===== src/rtl/handshake_sync_rx.sv =====
// Receive side of a four-phase req/ack CDC handshake. The request is synchronised
// into CLK, and the held-stable source bus is captured when the consumer is ready.
module handshake_sync_rx #(
  parameter int NUM_STAGES = 2,
  parameter int BUS_WIDTH  = 8
) (
  input  logic                 CLK,
  input  logic                 RST,
  input  logic                 UNSYNC_REQ,
  input  logic [BUS_WIDTH-1:0] UNSYNC_BUS,
  input  logic                 DEST_READY,
  output logic [BUS_WIDTH-1:0] SYNC_BUS,
  output logic                 ENABLE_PULSE,
  output logic                 ACK,
  output logic                 BUSY
);

  typedef enum logic [1:0] {IDLE, CAPTURED, WAIT_REQ_LOW} state_e;

  state_e               state_q, state_d;
  logic [NUM_STAGES-1:0] sync_q;
  logic [BUS_WIDTH-1:0] bus_q, bus_d;
  logic                 pulse_q, pulse_d;
  logic                 ack_q, ack_d;
  logic                 req_s;

  // Only the request crosses through the synchroniser. The bus is held stable
  // by the protocol, so it is sampled directly on the capture edge.
  always_ff @(posedge CLK or negedge RST) begin
    if (!RST) sync_q <= '0;
    else      sync_q <= {sync_q[NUM_STAGES-2:0], UNSYNC_REQ};
  end

  assign req_s = sync_q[NUM_STAGES-1];

  always_ff @(posedge CLK or negedge RST) begin
    if (!RST) begin
      state_q <= IDLE;
      bus_q   <= '0;
      pulse_q <= 1'b0;
      ack_q   <= 1'b0;
    end else begin
      state_q <= state_d;
      bus_q   <= bus_d;
      pulse_q <= pulse_d;
      ack_q   <= ack_d;
    end
  end

  always_comb begin
    state_d = state_q;
    bus_d   = bus_q;
    pulse_d = 1'b0;
    ack_d   = ack_q;
    unique case (state_q)
      IDLE: begin
        ack_d = 1'b0;
        if (req_s && DEST_READY) begin
          bus_d   = UNSYNC_BUS;
          pulse_d = 1'b1;
          ack_d   = 1'b1;
          state_d = CAPTURED;
        end
      end
      CAPTURED: begin
        ack_d   = 1'b1;
        state_d = WAIT_REQ_LOW;
      end
      WAIT_REQ_LOW: begin
        ack_d = req_s;
        if (!req_s) state_d = IDLE;
      end
      default: begin
        ack_d   = 1'b0;
        state_d = IDLE;
      end
    endcase
  end

  assign SYNC_BUS     = bus_q;
  assign ENABLE_PULSE = pulse_q;
  assign ACK          = ack_q;
  assign BUSY         = (state_q != IDLE);

endmodule

===== config.mk =====
export PLATFORM = ihp-sg13g2
export DESIGN_NAME = handshake_sync_rx
export DESIGN_NICKNAME = d
export VERILOG_FILES = /design/src/rtl/handshake_sync_rx.sv
export SDC_FILE = /design/constraint.sdc
export NUM_CORES = 1
export LEC_CHECK = 0
export ABC_CLOCK_PERIOD_IN_PS = 1000
export BUFFER_PORTS_ARGS = -buffer_cell sg13g2_buf_4
export CORE_AREA = 24 24 87 90
export CTS_BUF_LIST = sg13g2_buf_8
export CTS_CLUSTER_DIAMETER = 150
export DETAILED_ROUTE_END_ITERATION = 16
export DIE_AREA = 0 0 111 114
export HOLD_SLACK_MARGIN = 0.15
export PLACE_DENSITY = 0.56
export SLEW_MARGIN = 20
export SYNTH_ARGS = -nofsm -noshare
export SYNTH_HDL_FRONTEND = slang
export SYNTH_SLANG_ARGS = --single-unit
export TNS_END_PERCENT = 30

===== constraint.sdc =====
create_clock -name CLK -period 1 [get_ports CLK]
set_input_delay 0.1 -clock CLK [delete_from_list [all_inputs] [get_ports CLK]]
set_output_delay 0.1 -clock CLK [all_outputs]
set_load 0.02 [all_outputs]

==> Implementation_results.wiki, run 1 <==
{| class="wikitable"
! Metric !! Value
|-
| Quantity of I/O buffers inserted on ports || 22
|-
| Floorplan core area || 3800 sq um
|-
| Aggregate global-route resource usage || 1.93%
|-
| Min-delay worst type || primary input to flop
|-
| Number of nets still failing antenna checks after routing || 0
|-
| Number of search-and-repair iterations in the first detailed-routing pass || 2
|-
| Number of warnings issued by yosys || 1
|-
| Number of design rule violations left after detail routing || 0
|-
| CTS tree || built
|-
| Largest net degree at the start of global routing || 9
|-
| Mean area per synthesized cell || 29.1 sq um
|-
| Number of antenna violations at the first check in global routing || 0
|-
| Largest fanout on the critical path || 8
|-
| Worst clock skew || 0.000515 ns
|-
| Worst slew margin || 92.3%
|-
| Clk buf depth || 2
|-
| Total number of placement rows || 16
|-
| Fraction of layout instances using a drive strength above 1 || 47.5%
|-
| Wire length on Metal4 || 0 um
|-
| Uppermost routed layer || Metal3
|-
| Metal2 wire length || 1130 um
|-
| Total power consumption of the routed design || 1.56 mW
|-
| Finished layout cell area || 1380 sq um
|-
| Clock latency on the worst-skew pair || 0.13 ns
|-
| Net Count, Synth || 45
|-
| Pwr/cell area || 1140 nW/um^2
|-
| Wire length per cell || 29.1 um
|-
| Standard cell area after detailed placement || 1270 sq um
|-
| Hold Violations, Final || 0
|-
| Y dimension of the die || 114 um
|-
| Final hold slack || 0.163 ns
|-
| Crit path cell chain || inv_4 -> nor4_2 -> buf_2 -> mux2_1
|-
| Vias || 312
|-
| Clock period minus final worst setup slack || 0.919 ns
|-
| Count of cell types in the netlist || 12
|-
| Post-route core utilization || 36.2%
|-
| Count of max-cap constraint violations || 0
|-
| Leakage power total || 163 nW
|-
| Number of nets at the end of the flow || 75
|-
| Post-cts repair resize count || 0
|-
| Transition at the pin with the smallest max-transition slack || 0.193 ns
|-
| Vias in the first global route || 363
|-
| Wire length of the first global-routing pass || 2520 um
|-
| GPL Wtd Cong || 0.474
|-
| Final setup violation count || 0
|-
| Cell area after synthesis || 962 sq um
|-
| Result of the run || finished, final reports clean
|-
| DP HPWL || 1500 um
|-
| Fraction of the cycle the final worst path needs || 91.9%
|-
| Achievable frequency || 1090 MHz
|-
| TritonCTS Buffers || 3
|-
| Crit path largest cell delay || 0.22 ns
|-
| Worst vdd rail ir drop || 2.86 mV
|-
| Total negative slack || 0 ns
|-
| Effective utilization at floorplan || 25.3%
|-
| Die outline area || 12700 sq um
|-
| Number of max-fanout violations in the final report || 0
|-
| Clock transition at path regs || 0.03 ns
|-
| Post-DR vias/cell || 5.11
|-
| Crit path DAT || 0.93 ns
|-
| Setup crit start kind || flop
|-
| Inserted tap cell count || 0
|-
| Area growth from synthesis to layout || 43.2%
|-
| Count of final max-slew check failures || 0
|-
| Highest-delay cell along the critical path || sg13g2_dfrbpq_1
|-
| Starting DRT DRC Count || 16
|-
| Die extent in x || 111 um
|-
| Number of antenna diodes || 0
|-
| Root Buffer || sg13g2_buf_8
|-
| H-tree Lvls || 1
|-
| Sequential area share after synthesis || 71.3%
|-
| Global route total overflow || 0
|-
| Setup repair after global routing missed its margin || no
|-
| Post-Syn Instances || 33
|-
| Sink Count || 14
|-
| I/O pin total || 23
|-
| Aggregate routed wire length || 1780 um
|-
| Number of register bits inferred by synthesis || 14
|-
| Critical path class || flop to flop
|-
| CP Capture Type || flop
|-
| Critical path required time || 1.01 ns
|-
| Metal3 layer wire length in the routed design || 646 um
|}
worst max-delay path, delay by kind of cell (launching register included):
family,cells,cell delay (ns)
buffers and inverters,2,0.23
flip-flops,1,0.22
multiplexers,1,0.18
AND/OR/NAND/NOR,1,0.18
registers in the layout (all words and copies together), names as in the netlist:
name,count
ACK,1
ENABLE_PULSE,1
SYNC_BUS,8
state_q,2
sync_q,2
per-layer routing:
metal / track usage, % / up-vias
Metal1: - / 184
Metal2: 5.44 / 128
Metal3: 2.67 / 0
Metal4: 0 / 0
Metal5: 0 / -
report_power, final:
| group | total, mW | switching, mW | internal [mW] |
|---|---|---|---|
| registers | 0.931 | 0.0420 | 0.889 |
| clock network | 0.340 | 0.119 | 0.221 |
| logic | 0.293 | 0.117 | 0.176 |
| total | 1.56 | 0.278 | 1.29 |
what timing repair did:
action | in CTS | in global routing
setup buffers | 0 | 0
endpoints found under the setup margin | 0 | 0
hold endpoints to repair | 2 | 0
hold buffers | 2 | 0
final timing paths:
check                                    start                       to  slack, ns  cells past startpoint
max                        sync_q[1]$_DFF_PN0_  SYNC_BUS[6]$_DFFE_PN0P_       0.08                      4
min                              UNSYNC_BUS[1]  SYNC_BUS[1]$_DFFE_PN0P_       0.16                      2
max reg2reg                sync_q[1]$_DFF_PN0_  SYNC_BUS[6]$_DFFE_PN0P_       0.08                      4
min reg2reg                sync_q[0]$_DFF_PN0_      sync_q[1]$_DFF_PN0_       0.19                      0
max in group asynchronous                  RST      sync_q[1]$_DFF_PN0_       0.55                      2
min in group asynchronous                  RST  SYNC_BUS[1]$_DFFE_PN0P_       0.19                      1
placed cells by master (no fill, tap or decap), drive strengths merged:
cell,count
nand2,1
o21ai,2
dlygate4sd3,2
nor4,2
nand3b,1
inv,2
dfrbpq,14
nand2b,1
buf,27
mux2,8
or2,1
synthesized netlist by cell type, drive strengths merged:
| cell type | count | area, sq um |
|---|---|---|
| nand3b | 1 | 12.7 |
| nor4 | 2 | 32.7 |
| o21ai | 2 | 18.1 |
| nand2 | 1 | 7.26 |
| dfrbpq | 14 | 686 |
| buf | 1 | 23.6 |
| inv | 2 | 18.1 |
| mux2 | 8 | 145 |
| nand2b | 1 | 9.07 |
| or2 | 1 | 9.07 |
cells by family after synthesis:
group                  synth area share [%]
and+or+nand+nor                        7.36
AOI/OAI and AO/OA                      1.89
buffers and inverters                  4.34
muxes                                  15.1
DFF                                    71.3
cell type report:
cell class	count	area, sq um
inverter	2	18.1
timing repair buffer	26	368
multi-input combinational	16	234
sequential	14	686
clock buffer	3	70.8
fill	240	2430
stage by stage:
stage	worst slack [ns]	std cells
floorplan	0.215	33
finish	0.0811	61
CTS	0.0777	61
detailed placement	0.0869	56
global route	0.0268	61
global placement	0.111	56
No activity file was read; power rests on OpenSTA's default activity.
==> run 2, diff against run 1 <==
--- a/config.mk
+++ b/config.mk
@@ -8,7 +8,6 @@
 export ABC_CLOCK_PERIOD_IN_PS = 1000
 export BUFFER_PORTS_ARGS = -buffer_cell sg13g2_buf_4
 export CORE_AREA = 24 24 87 90
-export CTS_BUF_LIST = sg13g2_buf_8
 export CTS_CLUSTER_DIAMETER = 150
 export DETAILED_ROUTE_END_ITERATION = 16
 export DIE_AREA = 0 0 111 114
==> run 2 against run 1 <==
  * Clock power down 53%
  * Sequential share of layout area fell by 3.5 points
  * Final cell count is 15% higher
  * Power shrank 11%
  * Count of clock-buffer cells in the layout did not move
  * Critical path depth stayed put
  * Core utilization increased by 2.7 points
  * Critical path type unchanged
==> Implementation_results.wiki, run 2 (synthesized netlist as in run 1, its figures left out) <==
{| class="wikitable"
! Metric !! Value
|-
| Count of max-cap constraint violations || 0 (unchanged)
|-
| Final setup violation count || 0 (unchanged)
|-
| Number of search-and-repair iterations in the first detailed-routing pass || 2 (unchanged)
|-
| Floorplan core area || 3800 sq um (unchanged)
|-
| Post-DR vias/cell || 4.83 (-5.6%)
|-
| Achievable frequency || 1070 MHz (-1.9%)
|-
| Part of the total power dissipated in combinational logic || 22.5% (+3.8 points)
|-
| Total negative slack || 0 ns (unchanged)
|-
| Min-delay worst type || primary input to flop
|-
| Number of antenna diodes || 0 (unchanged)
|-
| GPL Wtd Cong || 0.474 (unchanged)
|-
| Clock transition at path regs || 0.07 ns (+0.04 ns)
|-
| Number of design rule violations left after detail routing || 0 (unchanged)
|-
| Share of power burned in the clock network || 11.5% (-10 points)
|-
| Critical path required time || 1.06 ns (+0.05 ns)
|-
| Fraction of the cycle the final worst path needs || 93.6% (+1.7 points)
|-
| Reg2Reg Launch Point || sync_q[1]$_DFF_PN0_
|-
| Result of the run || finished, final reports clean
|-
| DP HPWL || 1500 um (unchanged)
|-
| Psw || 0.262 mW (-5.6%)
|-
| Number of antenna violations at the first check in global routing || 0 (unchanged)
|-
| Number of flip-flops under the largest register name || 8 (unchanged)
|-
| Standard cell area after detailed placement || 1270 sq um (unchanged)
|-
| Total number of placement rows || 16 (unchanged)
|-
| Root Buffer || sg13g2_buf_2
|-
| CTS tree || built
|-
| Sw Ratio || 18.8% (+0.99 points)
|-
| Area growth from synthesis to layout || 54.0%
|-
| Launch point of the worst hold path || DEST_READY
|-
| Aggregate global-route resource usage || 2.01% (+0.082 points)
|-
| Aggregate routed wire length || 1820 um (+2.6%)
|-
| Total of hold buffers inserted after clock tree synthesis || 11 (+9)
|-
| Clock period minus final worst setup slack || 0.936 ns (+0.0173 ns)
|-
| Commonest cells after routing, fill and taps aside || 22 x sg13g2_buf_4, 14 x sg13g2_dfrbpq_1, 11 x sg13g2_dlygate4sd3_1
|-
| Die outline area || 12700 sq um (unchanged)
|-
| Leakage power total || 157 nW (-3.6%)
|-
| Clk buf depth || 2 (unchanged)
|-
| Y dimension of the die || 114 um (unchanged)
|-
| Final hold slack || 0.184 ns (+0.0203 ns)
|-
| Crit path DAT || 1.00 ns (+0.07 ns)
|-
| Cell-internal power || 1.14 mW (-12%)
|-
| Global route total overflow || 0 (unchanged)
|-
| Post-cts repair resize count || 0 (unchanged)
|-
| Finished layout cell area || 1480 sq um (+7.5%)
|-
| Worst setup timing slack at the placement stage || 0.0869 ns (unchanged)
|-
| Largest fanout on the critical path || 8 (unchanged)
|-
| Setup repair after global routing missed its margin || no
|-
| Number of max-fanout violations in the final report || 0 (unchanged)
|-
| Worst clock skew || 0.00344 ns (+0.00292 ns)
|-
| Effective utilization at floorplan || 25.3% (unchanged)
|-
| TritonCTS Buffers || 3 (unchanged)
|-
| Wire length of the first global-routing pass || 2690 um (+6.8%)
|-
| Crit path from || sync_q[1]$_DFF_PN0_
|-
| H-tree Lvls || 1 (unchanged)
|-
| Starting DRT DRC Count || 19 (+3)
|-
| Least setup slack across all paths after layout || 0.0638 ns (-0.0173 ns)
|-
| Transition at the pin with the smallest max-transition slack || 0.192 ns (-0.000982 ns)
|-
| Sequential share of power || 66.0% (+6.5 points)
|-
| Number of nets still failing antenna checks after routing || 0 (unchanged)
|-
| Largest net degree at the start of global routing || 9 (unchanged)
|-
| Vias || 338 (+8.3%)
|-
| Setup crit start kind || flop
|-
| Vias in the first global route || 411 (+13%)
|-
| Worst slew margin || 92.4% (about the same)
|-
| Count of final max-slew check failures || 0 (unchanged)
|-
| Worst vdd rail ir drop || 3.02 mV (+5.5%)
|-
| Sink Count || 14 (unchanged)
|-
| Wire length per cell || 26.0 um (-11%)
|-
| Clock latency on the worst-skew pair || 0.17 ns (+0.04 ns)
|-
| Leading cell type in the layout, fill and taps excluded || sg13g2_buf_4
|-
| Die extent in x || 111 um (unchanged)
|-
| Critical path class || flop to flop
|-
| Number of nets at the end of the flow || 84 (+12%)
|-
| Fraction of layout instances using a drive strength above 1 || 41.4% (-6.1 points)
|-
| Number of setup buffers added after CTS || 0 (unchanged)
|-
| Inserted tap cell count || 0 (unchanged)
|-
| I/O pin total || 23 (unchanged)
|-
| Pwr/cell area || 944 nW/um^2 (-17%)
|-
| Hold Violations, Final || 0 (unchanged)
|-
| Quantity of I/O buffers inserted on ports || 22 (unchanged)
|-
| CP Capture Type || flop
|}
[run 2: cell types whose count changed in the layout (fill, tap and decap cells not counted)]
cell	change
sg13g2_dlygate4sd3_1	+9
sg13g2_buf_8	-3
sg13g2_buf_2	+3
[run 2: path summary, 6_finish.rpt]
path,cells after the start,to,slack (ns)
setup / recovery,4,SYNC_BUS[6]$_DFFE_PN0P_,0.06
hold / removal,3,ACK$_DFF_PN0_,0.18
setup reg to reg,4,SYNC_BUS[6]$_DFFE_PN0P_,0.06
hold reg to reg,0,sync_q[1]$_DFF_PN0_,0.21
max in group asynchronous,3,state_q[1]$_DFFE_PN0P_,0.23
min in group asynchronous,2,SYNC_BUS[1]$_DFFE_PN0P_,0.51
[run 2: area by class of cell]
cell class	count	area, sq um
clock buffers	3	27.2
multi-input cells	16	234
flip-flops and latches	14	686
repair buffers	35	515
fillers	238	2320
inverters	2	18.1
[run 2: worst max-delay path, cell delays in order, from the launching register on]
cell and delay (ns):
sg13g2_dfrbpq_1 0.24, sg13g2_inv_4 0.04, sg13g2_nor4_2 0.18, sg13g2_buf_2 0.19, sg13g2_mux2_1 0.18
[run 2: through the flow]
step	power [mW]	cells	utilization, %
after global routing	1.45	70	38.9
after CTS	1.42	70	38.9
after floorplan	1.06	33	-
after detailed placement	1.24	56	33.5
final	1.40	70	38.9
after global placement	1.23	56	33.5
[run 2: layer usage]
metal   vias up  GRT usage, %  wire length, um
Metal2      138          5.59             1160
Metal4        0             0                0
Metal1      200             -                -
Metal5        -             0                0
Metal3        0          2.84              660
[run 2: power by group through the flow]
stage | clock [mW] | combinational (mW) | sequential (mW)
after floorplan | 0 | 0.0804 | 0.982
after global placement | 0 | 0.297 | 0.937
after detailed placement | 0 | 0.298 | 0.938
after CTS | 0.169 | 0.324 | 0.924
after global routing | 0.185 | 0.339 | 0.931
final | 0.160 | 0.315 | 0.924
